The PDK used here is IHP SG13G2 with a modified .lib file: the timing, capacitance and power values were changed, while the .lef, .gds and wire RC files are unchanged. All results below are for the modified .lib, and differ from what the original PDK gives.

`config.mk`:
```
export PLATFORM = ihp-sg13g2
export DESIGN_NAME = spi_shift_engine
export DESIGN_NICKNAME = d
export VERILOG_FILES = /design/src/rtl/spi_shift_engine.sv
export SDC_FILE = /design/constraint.sdc
export NUM_CORES = 1
export LEC_CHECK = 0
export ABC_AREA = 1
export BUFFER_PORTS_ARGS = -buffer_cell sg13g2_buf_4
export CORE_MARGIN = 20
export CORE_UTILIZATION = 45
export CTS_BUF_LIST = sg13g2_buf_4 sg13g2_buf_8
export CTS_CLUSTER_DIAMETER = 120
export DETAILED_ROUTE_END_ITERATION = 10
export LIB_FILES = /design/modified/sg13g2_stdcell_typ_1p20V_25C.lib
export PLACE_DENSITY = 0.69
export SYNTH_ARGS = -nofsm -noshare
export SYNTH_HDL_FRONTEND = slang
export SYNTH_SLANG_ARGS = --single-unit
```
`constraint.sdc`:
```
create_clock -name SCLK -period 1.75 [get_ports SCLK]
set_input_delay 0 -clock SCLK [delete_from_list [all_inputs] [get_ports SCLK]]
set_output_delay 0 -clock SCLK [all_outputs]
set_load 0.1 [all_outputs]
```
`src/rtl/spi_shift_engine.sv`:
```
// SPI mode-0 master: fetches {ss_sel, data} from the data buffer and shifts the data out MSB-first.
// Define SPI_RX_CAPTURE_EN to build the MISO receive path (rx_data/rx_valid); otherwise both are tied to 0.
module spi_shift_engine #(
   parameter int CLK_DIV = 4,
   parameter int DATA_W  = 32
) (
   input  logic              SCLK,
   input  logic              ARESETN,
   input  logic              enable,
   output logic              go,
   input  logic              DREADY,
   input  logic [DATA_W+1:0] din,
   output logic              SRESP,
   output logic              spi_sck,
   output logic              spi_mosi,
   input  logic              spi_miso,
   output logic [3:0]        spi_ss_n,
   output logic [DATA_W-1:0] rx_data,
   output logic              rx_valid,
   output logic              busy,
   output logic              done
);

   localparam int CNT_W = $clog2(CLK_DIV + 1);
   localparam logic [CNT_W-1:0] DIV_LAST  = CNT_W'(CLK_DIV - 1);
   localparam logic [6:0]       LAST_HALF = 7'(2 * DATA_W - 1);
   localparam logic [6:0]       LAST_FALL = 7'(2 * DATA_W - 2);

   typedef enum logic [2:0] {
      IDLE,
      WAIT_DATA,
      SS_SETUP,
      SHIFT,
      SS_HOLD,
      DONE
   } state_t;

   state_t            state_q, state_d;
   logic [CNT_W-1:0]  divCnt_q, divCnt_d;
   logic [6:0]        edgeCnt_q, edgeCnt_d;
   logic [DATA_W-1:0] txShift_q, txShift_d;
   logic [1:0]        ssSel_q, ssSel_d;
   logic              sck_q, sck_d;
   logic              go_q, go_d;
   logic              halfEnd;
   logic              sampleRise;
   logic [3:0]        ssDecode;

   assign halfEnd = (divCnt_q == DIV_LAST);

   // Next-state logic; edgeCnt_q counts completed half-periods within SHIFT
   always_comb begin
      state_d    = state_q;
      divCnt_d   = '0;
      edgeCnt_d  = edgeCnt_q;
      txShift_d  = txShift_q;
      ssSel_d    = ssSel_q;
      sck_d      = 1'b0;
      go_d       = 1'b0;
      sampleRise = 1'b0;
      case (state_q)
         IDLE: begin
            edgeCnt_d = '0;
            if (enable) begin
               go_d    = 1'b1;
               state_d = WAIT_DATA;
            end
         end
         WAIT_DATA: begin
            if (DREADY) begin
               txShift_d = din[DATA_W-1:0];
               ssSel_d   = din[DATA_W+1:DATA_W];
               state_d   = SS_SETUP;
            end
         end
         SS_SETUP: begin
            divCnt_d = divCnt_q + 1'b1;
            if (halfEnd) begin
               divCnt_d   = '0;
               edgeCnt_d  = '0;
               sck_d      = 1'b1;
               sampleRise = 1'b1;
               state_d    = SHIFT;
            end
         end
         SHIFT: begin
            sck_d    = sck_q;
            divCnt_d = divCnt_q + 1'b1;
            if (halfEnd) begin
               divCnt_d  = '0;
               edgeCnt_d = edgeCnt_q + 7'd1;
               if (edgeCnt_q == LAST_HALF) begin
                  sck_d   = 1'b0;
                  state_d = SS_HOLD;
               end else begin
                  sck_d = ~sck_q;
                  // The final falling edge leaves bit 0 on MOSI through the hold phase
                  if (sck_q) begin
                     if (edgeCnt_q != LAST_FALL) begin
                        txShift_d = {txShift_q[DATA_W-2:0], 1'b0};
                     end
                  end else begin
                     sampleRise = 1'b1;
                  end
               end
            end
         end
         SS_HOLD: begin
            divCnt_d = divCnt_q + 1'b1;
            if (halfEnd) begin
               divCnt_d = '0;
               state_d  = DONE;
            end
         end
         DONE: begin
            edgeCnt_d = '0;
            state_d   = IDLE;
         end
         default: state_d = IDLE;
      endcase
   end

   always_ff @(posedge SCLK) begin
      if (!ARESETN) begin
         state_q   <= IDLE;
         divCnt_q  <= '0;
         edgeCnt_q <= '0;
         txShift_q <= '0;
         ssSel_q   <= '0;
         sck_q     <= 1'b0;
         go_q      <= 1'b0;
      end else begin
         state_q   <= state_d;
         divCnt_q  <= divCnt_d;
         edgeCnt_q <= edgeCnt_d;
         txShift_q <= txShift_d;
         ssSel_q   <= ssSel_d;
         sck_q     <= sck_d;
         go_q      <= go_d;
      end
   end

   assign ssDecode = 4'b0001 << ssSel_q;

   // Chip select and MOSI are only driven between setup and hold; everything else is idle-level
   always_comb begin
      spi_ss_n = 4'hF;
      spi_mosi = 1'b0;
      if (state_q == SS_SETUP || state_q == SHIFT || state_q == SS_HOLD) begin
         spi_ss_n = ~ssDecode;
         spi_mosi = txShift_q[DATA_W-1];
      end
   end

   assign go      = go_q;
   assign SRESP   = (state_q == WAIT_DATA) && DREADY;
   assign spi_sck = sck_q;
   assign busy    = (state_q != IDLE);
   assign done    = (state_q == DONE);

`ifdef SPI_RX_CAPTURE_EN
   logic [DATA_W-1:0] rxShift_q, rxShift_d;
   logic [DATA_W-1:0] rxData_q, rxData_d;

   always_comb begin
      rxShift_d = rxShift_q;
      rxData_d  = rxData_q;
      if (sampleRise) begin
         rxShift_d = {rxShift_q[DATA_W-2:0], spi_miso};
      end
      if (state_q == SS_HOLD && halfEnd) begin
         rxData_d = rxShift_q;
      end
   end

   always_ff @(posedge SCLK) begin
      if (!ARESETN) begin
         rxShift_q <= '0;
         rxData_q  <= '0;
      end else begin
         rxShift_q <= rxShift_d;
         rxData_q  <= rxData_d;
      end
   end

   assign rx_data  = rxData_q;
   assign rx_valid = (state_q == DONE);
`else
   logic unusedRx;
   assign unusedRx = spi_miso ^ sampleRise;
   assign rx_data  = '0;
   assign rx_valid = 1'b0;
`endif

endmodule

```
`ihp-sg13g2_excerpts/config.mk`:
```
# Some lines of ihp-sg13g2/config.mk
# The design's config.mk overrides what is set with ?=.
export DONT_USE_CELLS += \
sg13g2_lgcp_1 \
sg13g2_sighold \
sg13g2_slgcp_1 \
sg13g2_dfrbp_2
export MIN_ROUTING_LAYER    ?= Metal2
export MAX_ROUTING_LAYER    ?= Metal5
```
`ihp-sg13g2_excerpts/tech.lef`:
```
# Some lines of ihp-sg13g2/lef/sg13g2_tech.lef
LAYER Metal2
  TYPE ROUTING ;
  DIRECTION VERTICAL ;
  PITCH 0.48 ;
  WIDTH 0.20 ;
END Metal2
LAYER Metal3
  TYPE ROUTING ;
  DIRECTION HORIZONTAL ;
  PITCH 0.42 ;
  WIDTH 0.20 ;
END Metal3
LAYER Metal4
  TYPE ROUTING ;
  DIRECTION VERTICAL ;
  PITCH 0.48 ;
  WIDTH 0.20 ;
END Metal4
LAYER Metal5
  TYPE ROUTING ;
  DIRECTION HORIZONTAL ;
  PITCH 0.42 ;
  WIDTH 0.20 ;
END Metal5
# Some lines of ihp-sg13g2/lef/sg13g2_stdcell.lef
SITE CoreSite
  CLASS CORE ;
  SIZE 0.48 BY 3.78 ;
END CoreSite
```
`ihp-sg13g2_excerpts/setRC.tcl`:
```
# Some lines of ihp-sg13g2/setRC.tcl
# kohm/um and pF/um, for estimates until the routed wires are extracted.
set_layer_rc -layer Metal2 -resistance 2.53519E-03 -capacitance 1.69121E-04
set_layer_rc -layer Metal3 -resistance 1.54329E-03 -capacitance 1.82832E-04
set_layer_rc -layer Metal4 -resistance 6.31424E-04 -capacitance 1.66454E-04
set_layer_rc -layer Metal5 -resistance 6.84051E-04 -capacitance 8.57431E-05
set_wire_rc -signal -resistance 2.07259E-03 -capacitance 1.73072E-04
set_wire_rc -clock -resistance 2.48603E-03 -capacitance 1.44812E-04
```
`ihp-sg13g2_excerpts/modified/cells.lib`:
```
/* Modified .lib (not the original IHP SG13G2 values) */
/* Excerpt of the modified library that the flow read. It holds, for a selection of cell families,
   the type with the most total area after synthesis. Some cells of the worst setup path after
   synthesis are included. Some of that path's arcs have their delay table, with only the index
   points near the path's slews and loads. Where several tables fit an arc's edges, the slowest sets
   its delay; tables that set no delay on this path are left out. Further tables are examples, with
   their first few index points only. Everything else is left out. */
/* /design/modified/sg13g2_stdcell_typ_1p20V_25C.lib (modified) */
library (sg13g2_stdcell_typ_1p20V_25C) {
  delay_model : table_lookup;
  capacitive_load_unit (1,pf);
  leakage_power_unit : "1pW";
  time_unit : "1ns";
  voltage_unit : "1V";
  nom_voltage : 1.2;
  power_lut_template (POWER_7x7ds1) {
    variable_1 : input_transition_time;
    variable_2 : total_output_net_capacitance;
  }
  lu_table_template (TIMING_DELAY_7x7ds1) {
    variable_1 : input_net_transition;
    variable_2 : total_output_net_capacitance;
  }
  power_lut_template (passive_POWER_7x1ds1) {
    variable_1 : input_transition_time;
  }
  cell (sg13g2_a21oi_1) {
    area : 9.072;
    cell_leakage_power : 107.608;
    pin (Y) {
      direction : "output";
      function : "!((A1*A2)+B1)";
      timing () {
        related_pin : "B1";
        timing_sense : negative_unate;
        timing_type : combinational;
        when : "(A1 * !A2)";
        cell_fall (TIMING_DELAY_7x7ds1) {
          index_1 ("0.0186, 0.0966");
          index_2 ("0.001, 0.0234, 0.039");
          values ( \
            "0.0267133, 0.0892237, 0.130896", \
            "0.0528582, 0.144628, 0.189938" \
          );
        }
      }
    }
    pin (A1) {
      direction : "input";
      capacitance : 0.00358656;
    }
    pin (A2) {
      direction : "input";
      capacitance : 0.00362889;
    }
    pin (B1) {
      direction : "input";
      capacitance : 0.00342517;
    }
  }
  cell (sg13g2_and2_1) {
    area : 9.072;
    cell_leakage_power : 143.114;
    pin (X) {
      direction : "output";
      function : "(A*B)";
      timing () {
        related_pin : "A";
        timing_sense : positive_unate;
        timing_type : combinational;
        cell_rise (TIMING_DELAY_7x7ds1) {
          index_1 ("0.0186, 0.0966");
          index_2 ("0.001, 0.0234");
          values ( \
            "0.0497231, 0.101311", \
            "0.0738654, 0.126184" \
          );
        }
      }
    }
    pin (A) {
      direction : "input";
      capacitance : 0.00223745;
    }
    pin (B) {
      direction : "input";
      capacitance : 0.00223179;
    }
  }
  cell (sg13g2_buf_1) {
    area : 7.2576;
    cell_leakage_power : 81.6346;
    pin (X) {
      direction : "output";
      function : "A";
      timing () {
        related_pin : "A";
        timing_sense : positive_unate;
        timing_type : combinational;
        cell_rise (TIMING_DELAY_7x7ds1) {
          index_1 ("0.0186, 0.0966, 0.174");
          index_2 ("0.001, 0.0234, 0.039");
          values ( \
            "0.0497009, 0.115315, 0.158891", \
            "0.0829743, 0.149228, 0.192875", \
            "0.103788, 0.170779, 0.214343" \
          );
        }
      }
    }
    pin (A) {
      direction : "input";
      capacitance : 0.00210495;
    }
  }
  cell (sg13g2_dfrbpq_1) {
    area : 48.9888;
    cell_leakage_power : 464.57;
    pin (Q) {
      direction : "output";
      function : "IQ";
      timing () {
        related_pin : "CLK";
        timing_sense : non_unate;
        timing_type : rising_edge;
        cell_rise (TIMING_DELAY_7x7ds1) {
          index_1 ("0.0186, 0.0966");
          index_2 ("0.0234, 0.039");
          values ( \
            "0.221556, 0.264872", \
            "0.259702, 0.303134" \
          );
        }
      }
    }
    pin (CLK) {
      direction : "input";
      capacitance : 0.0026312;
      internal_power () {
        rise_power (passive_POWER_7x1ds1) {
          index_1 ("0.0186, 0.0966");
          values ( \
            "0.0112677, 0.0108737" \
          );
        }
      }
    }
    pin (D) {
      direction : "input";
      capacitance : 0.00134864;
    }
    pin (RESET_B) {
      direction : "input";
      capacitance : 0.00483233;
    }
    ff (IQ,IQN) {
      clear : "RESET_B'";
      clocked_on : "CLK";
      next_state : "D";
    }
  }
  cell (sg13g2_inv_1) {
    area : 5.4432;
    cell_leakage_power : 42.8422;
    pin (Y) {
      direction : "output";
      function : "!(A)";
      timing () {
        related_pin : "A";
        timing_sense : negative_unate;
        timing_type : combinational;
        cell_fall (TIMING_DELAY_7x7ds1) {
          index_1 ("0.0186, 0.0966, 0.174, 0.3294, 0.6408, 1.263");
          index_2 ("0.001, 0.0234");
          values ( \
            "0.0176966, 0.0642119", \
            "0.0353189, 0.104886", \
            "0.0448621, 0.135187", \
            "0.0569316, 0.180528", \
            "0.073484, 0.247502", \
            "0.0951588, 0.340366" \
          );
        }
      }
    }
    pin (A) {
      direction : "input";
      capacitance : 0.00341227;
    }
  }
  cell (sg13g2_mux2_1) {
    area : 18.144;
    cell_leakage_power : 241.412;
    pin (X) {
      direction : "output";
      function : "(!S*A0)+(S*A1)";
      timing () {
        related_pin : "A0";
        timing_sense : positive_unate;
        timing_type : combinational;
        cell_rise (TIMING_DELAY_7x7ds1) {
          index_1 ("0.0186, 0.0966");
          index_2 ("0.001, 0.0234, 0.039");
          values ( \
            "0.0723191, 0.136964, 0.177597", \
            "0.104828, 0.169777, 0.210499" \
          );
        }
      }
      internal_power () {
        related_pin : "S";
        rise_power (POWER_7x7ds1) {
          index_1 ("0.0186, 0.0966");
          index_2 ("0.001, 0.0234, 0.039");
          values ( \
            "0.00599067, 0.00624186, 0.00626001", \
            "0.00593038, 0.00616884, 0.00620739" \
          );
        }
      }
    }
    pin (A0) {
      direction : "input";
      capacitance : 0.00258591;
    }
    pin (A1) {
      direction : "input";
      capacitance : 0.00268269;
    }
    pin (S) {
      direction : "input";
      capacitance : 0.00469679;
    }
  }
  cell (sg13g2_nand2_1) {
    area : 7.2576;
    pin (Y) {
      direction : "output";
      function : "!(A*B)";
      timing () {
        related_pin : "A";
        timing_sense : negative_unate;
        timing_type : combinational;
        cell_fall (TIMING_DELAY_7x7ds1) {
          index_1 ("0.0186, 0.0966");
          index_2 ("0.001, 0.0234");
          values ( \
            "0.0373851, 0.153936", \
            "0.0656347, 0.205343" \
          );
        }
      }
    }
    pin (A) {
      direction : "input";
      capacitance : 0.00279935;
    }
    pin (B) {
      direction : "input";
      capacitance : 0.00288878;
    }
  }
  cell (sg13g2_nand3_1) {
    area : 9.072;
    cell_leakage_power : 95.9033;
    pin (Y) {
      direction : "output";
      function : "!(A*B*C)";
    }
    pin (A) {
      direction : "input";
      capacitance : 0.00279338;
    }
    pin (B) {
      direction : "input";
      capacitance : 0.00291921;
    }
    pin (C) {
      direction : "input";
      capacitance : 0.00288979;
    }
  }
  cell (sg13g2_nor2_1) {
    area : 7.2576;
    pin (Y) {
      direction : "output";
      function : "!(A+B)";
      timing () {
        related_pin : "B";
        timing_sense : negative_unate;
        timing_type : combinational;
        cell_rise (TIMING_DELAY_7x7ds1) {
          index_1 ("0.0186, 0.0966, 0.174");
          index_2 ("0.001, 0.0234, 0.039, 0.0648, 0.108");
          values ( \
            "0.0343804, 0.162847, 0.250238, 0.393998, 0.634805", \
            "0.0565688, 0.197092, 0.28458, 0.428893, 0.670106", \
            "0.068554, 0.229356, 0.318091, 0.462336, 0.703487" \
          );
        }
      }
    }
    pin (A) {
      direction : "input";
      capacitance : 0.00328393;
    }
    pin (B) {
      direction : "input";
      capacitance : 0.00315258;
    }
  }
  cell (sg13g2_nor3_2) {
    area : 16.3296;
    cell_leakage_power : 137.425;
    pin (Y) {
      direction : "output";
      function : "!(A+B+C)";
      internal_power () {
        related_pin : "C";
        rise_power (POWER_7x7ds1) {
          index_1 ("0.0186, 0.0966");
          index_2 ("0.001, 0.0468");
          values ( \
            "0.00608477, 0.00689968", \
            "0.00589878, 0.00642767" \
          );
        }
      }
    }
    pin (A) {
      direction : "input";
      capacitance : 0.00622047;
    }
    pin (B) {
      direction : "input";
      capacitance : 0.00621194;
    }
    pin (C) {
      direction : "input";
      capacitance : 0.0060176;
    }
  }
  cell (sg13g2_o21ai_1) {
    area : 9.072;
    cell_leakage_power : 98.7792;
    pin (Y) {
      direction : "output";
      function : "!((A1+A2)*B1)";
      timing () {
        related_pin : "A2";
        timing_sense : negative_unate;
        timing_type : combinational;
        cell_rise (TIMING_DELAY_7x7ds1) {
          index_1 ("0.0966, 0.174");
          index_2 ("0.001, 0.0234");
          values ( \
            "0.0896553, 0.257032", \
            "0.110713, 0.292531" \
          );
        }
      }
    }
    pin (A1) {
      direction : "input";
      capacitance : 0.00424815;
    }
    pin (A2) {
      direction : "input";
      capacitance : 0.00420916;
    }
    pin (B1) {
      direction : "input";
      capacitance : 0.00404413;
    }
  }
  cell (sg13g2_or2_1) {
    area : 9.072;
    cell_leakage_power : 101.108;
    pin (X) {
      direction : "output";
      function : "(A+B)";
      timing () {
        related_pin : "A";
        timing_sense : positive_unate;
        timing_type : combinational;
        cell_rise (TIMING_DELAY_7x7ds1) {
          index_1 ("0.0186, 0.0966");
          index_2 ("0.001, 0.0234");
          values ( \
            "0.0434024, 0.0942026", \
            "0.0720184, 0.123222" \
          );
        }
      }
    }
    pin (A) {
      direction : "input";
      capacitance : 0.00318469;
    }
    pin (B) {
      direction : "input";
      capacitance : 0.00296328;
    }
  }
  cell (sg13g2_tiehi) {
    area : 7.2576;
    cell_leakage_power : 38.3236;
    pin (L_HI) {
      direction : "output";
      function : "1";
    }
  }
  cell (sg13g2_xnor2_1) {
    area : 14.5152;
    cell_leakage_power : 272.674;
    pin (Y) {
      direction : "output";
      function : "!(A^B)";
      timing () {
        related_pin : "A";
        timing_sense : non_unate;
        timing_type : combinational;
        cell_rise (TIMING_DELAY_7x7ds1) {
          index_1 ("0.0186, 0.0966");
          index_2 ("0.001, 0.0234, 0.039");
          values ( \
            "0.0402531, 0.137947, 0.204497", \
            "0.060634, 0.161751, 0.22857" \
          );
        }
      }
    }
    pin (A) {
      direction : "input";
      capacitance : 0.00477852;
    }
    pin (B) {
      direction : "input";
      capacitance : 0.00432506;
    }
  }
}
```
The following results are with the modified .lib, not the original.
### Cells and area after synthesis, for the excerpt's cell types

Instances and area
* dfrbpq_1: count 49, area of all instances 2400.5 um^2
* mux2_1: count 31, area of all instances 562.5 um^2
* nor3_2: count 31, area of all instances 506.2 um^2
* nor2_1: count 54, area of all instances 391.9 um^2
* buf_1: count 44, area of all instances 319.3 um^2
* inv_1: count 23, area of all instances 125.2 um^2
* a21oi_1: count 11, area of all instances 99.8 um^2
* o21ai_1: count 10, area of all instances 90.7 um^2
* and2_1: count 6, area of all instances 54.4 um^2
* nand3_1: count 4, area of all instances 36.3 um^2
* nand2_1: count 4, area of all instances 29.0 um^2
* xnor2_1: count 2, area of all instances 29.0 um^2
* or2_1: count 1, area of all instances 9.1 um^2
* tiehi: count 1, area of all instances 7.3 um^2
* other types (13): count 76, area of all instances 778.3 um^2
* all cells: count 347, area of all instances 5439.5 um^2

### Cell delays on the worst setup path before layout

Ideal clock, no wire load.

* path type: register -> register
* clock arrival at the launching flip-flop: 0.0000 ns

Arcs
* dfrbpq_1: arc CLK to Q, edge in and out rise to rise, input slew 0.0000 ns, fanout 7, output load 0.0243 pF, cell delay 0.2149 ns
* inv_1: arc A to Y, edge in and out rise to fall, input slew 0.1066 ns, fanout 3, output load 0.0124 pF, cell delay 0.0734 ns
* nor2_1: arc B to Y, edge in and out fall to rise, input slew 0.0531 ns, fanout 2, output load 0.0072 pF, cell delay 0.0811 ns
* nand2_1: arc A to Y, edge in and out rise to fall, input slew 0.0801 ns, fanout 4, output load 0.0125 pF, cell delay 0.1288 ns
* nor2_1: arc B to Y, edge in and out fall to rise, input slew 0.1111 ns, fanout 2, output load 0.1035 pF, cell delay 0.6511 ns
* inv_1: arc A to Y, edge in and out rise to fall, input slew 0.8249 ns, fanout 4, output load 0.0151 pF, cell delay 0.2026 ns
* o21ai_1: arc A2 to Y, edge in and out fall to rise, input slew 0.1641 ns, fanout 1, output load 0.0035 pF, cell delay 0.1282 ns
* a21oi_1: arc B1 to Y, edge in and out rise to fall, input slew 0.0954 ns, fanout 1, output load 0.0014 pF, cell delay 0.0539 ns

* arrival time: 1.5341 ns
* data required time: 1.6221 ns
* path slack: 0.0880 ns

The following results are with the modified .lib, not the original.
==> flow_summary.yaml <==
setup_path:
  cp.required_ns: 1.86
  cp-end-kind: "flop"
  regToRegSetupSlack_ns: 0.23
  reg2reg_depth: 9
  r2r_end: "txShift_q[9]"
  cp.arrival_ns: 1.63
  crit_path_max_fanout: 7
  r2r-start: "state_q[1]"
  start_kind: "flop"
  cpMaxStageDelayCell: "dfrbpq_1"
  critPathMaxStageDelay_ns: 0.24
  setup.worst_path.class: "reg2reg"
  cp_cell_sequence: "inv_1 -> nor2_2 -> inv_2 -> nor2_2 -> buf_1 -> buf_1 -> mux2_1 -> nor3_1 -> nor3_2"
cells_and_area:
  fill_cells: 660
  postLayoutCellArea_um2: 6720
  drive_gt1_share_pct: 20.7
  final_common_cell: "buf_4"
  diodes: 0
  area_growth_syn_to_layout_pct: 23.6
  final_cell_mix: "56 x buf_4, 54 x nor2_1, 49 x nor3_1, 49 x dfrbpq_1, 49 x tiehi"
  nets: 507
hold_path:
  hold_path.class: "in2reg"
  min_path_cells: 5
  min-delay-start: "DREADY"
  min_to: "ssSel_q[0]"
clock_tree:
  cts_num_sinks: 49
  clk_path_buf_depth: 2
  cts-resized-gates: 0
  h-tree-depth: 3
  root_buffer: "buf_4"
  clk_pin_slew_ns: 0.05
  clock_latency_ns: 0.23
  numCtsBuffers: 9
  cts_tree: "done"
floorplanning:
  n_tap_cell: 0
  ios: 82
  start_util_pct: 47.0
  die_h_um: 150
  num_rows: 28
  dieArea_um2: 22500
  core_area_um2: 11600
  die_w_um: 150
sta:
  relSlewSlack_pct: 85.9
  setup_ws_ns: 0.227
  fmax_ghz: 0.657
  fin_crit_sh_pct: 87.0
  fin_setup_tns_ns: 0
  rsz0062_at_grt: "no"
  drv_fanout: 0
  worst-slew-pin-transition_ns: 0.354
  drv_slew: 0
  hold_ws_ns: 0.0965
  fin_skew_ns: 0.00701
  setup_viol: 0
  period_needed_ns: 1.52
  hold_violations: 0
synth:
  ys_warn_count: 1
  ys_seq_area_share_pct: 44.1
  syn_inst: 347
  synth_top_area_share_pct: 44.1
  ys_ff_latch: 49
  synth_area_um2: 5440
  synth.largest_area_cell: "dfrbpq_1"
  synth_area_leaders: "dfrbpq_1 44%, mux2_1 10%, nor3_2 9.3%, nor3_1 8.2%, nor2_1 7.2%"
  syn_area_per_cell_um2: 15.7
  ys_types: 27
detailed_routing:
  wire_per_inst_um: 21.1
  wl_um: 9980
  drc_errors: 0
  via_per_inst: 4.94
  vias: 2336
  drtIter0Drc: 145
  firstDrtPassIters: 4
  antenna_left: 0
power_and_ir_drop:
  p_per_area_nw_per_um2: 597
  leakage_nw: 232
  finalPower_w: 0.00402
  peakVddDrop_v: 0.00781
flow_run:
  cap_violations: 0
placed_design:
  dpl.hpwl_um: 7970
  place_area_um2: 6490
  routabilityCongestion: 0.497
  pre_cts_slack_ns: 0.209
  io_buffers: 47
status:
  outcome: "completed"
global_route:
  grt_usage_pct: 6.24
  antenna_found_initial: 0
  grt_pass1_wl_um: 15800
  grt_overflow: 0
  grt_start_max_net_pins: 9
  grt_pass1_vias: 2453
## registers in the layout (all words and copies together), names as in the netlist
register   cells
ssSel_q        2
txShift_q     32
state_q        3
divCnt_q       3
go             1
edgeCnt_q      7
spi_sck        1
## through the flow
stage,instances,util (%)
floorplan,427,-
global placement,453,56.0
detailed placement,453,56.0
CTS,473,58.0
global route,473,58.0
finish,473,58.0
## per-layer routing
metal	routed length, um	track usage [%]	vias up
Metal1	-	-	1327
Metal2	5700	16.1	982
Metal3	4160	9.59	27
Metal4	112	0	0
Metal5	0	0	-
## final cells by class
class	instances	area, um2	area share [%]
Clock inverter	7	38.1	0.567
Multi-Input combinational cell	218	2420	36.0
Timing Repair Buffer	83	998	14.8
Tie cell	82	595	8.85
Sequential cell	49	2400	35.7
Inverter	25	143	2.13
Clock buffer	9	131	1.94
## report_power, final
part,internal (W),total [W],switching (W)
Clock,0.000138,0.000388,0.000249
Combinational,0.000413,0.00143,0.00102
Sequential,0.00206,0.00220,0.000136
## cell usage after synthesis (all sizes together)
cell and count:
and2 6, buf 53, a22oi 1, mux2 31
nor2b 4, a21oi 11, inv 25, and3 4
nor2 59, tiehi 1, nand3 4, nor4 1
nand2 4, nor3 80, xnor2 2, dfrbpq 49
o21ai 10, tielo 1, or2 1
## repair_timing
| action | in CTS | in global routing |
|---|---|---|
| setup buffers | 0 | 0 |
| hold endpoints to repair | 7 | 0 |
| hold buffers | 4 | 0 |
## worst max-delay path: cells and delay by family (launching register included)
kind                   cells  cell delay (ns)
and+or+nand+nor            4             0.43
DFF                        1             0.24
buffers and inverters      4             0.55
muxes                      1             0.19
## cells by family (layout without fill, tap and decap cells)
group                     Yosys count  in the layout  synth area share, %
and+or+nand+nor                   163            163                 29.9
buffers and inverters              78            124                 11.2
DFF                                49             49                 44.1
muxes                              31             31                 10.3
AOI/OAI and AO/OA                  22             22                 3.70
other                               2             82                0.267
xor gates and xnor gates            2              2                0.534
## how the worst max path moves through the flow
stage,from,end,slack (ns),cells past startpoint
2_1_floorplan,state_q[0],ssSel_q[0],0.09,7
6_report,state_q[1],txShift_q[9],0.23,9
3_3_place_gp,state_q[0],txShift_q[12],0.23,9
4_1_cts,state_q[0],txShift_q[9],0.19,9
3_5_place_dp,state_q[0],txShift_q[9],0.21,9
5_1_grt,state_q[0],txShift_q[9],0.02,9
(Power assumes the default switching activity.)
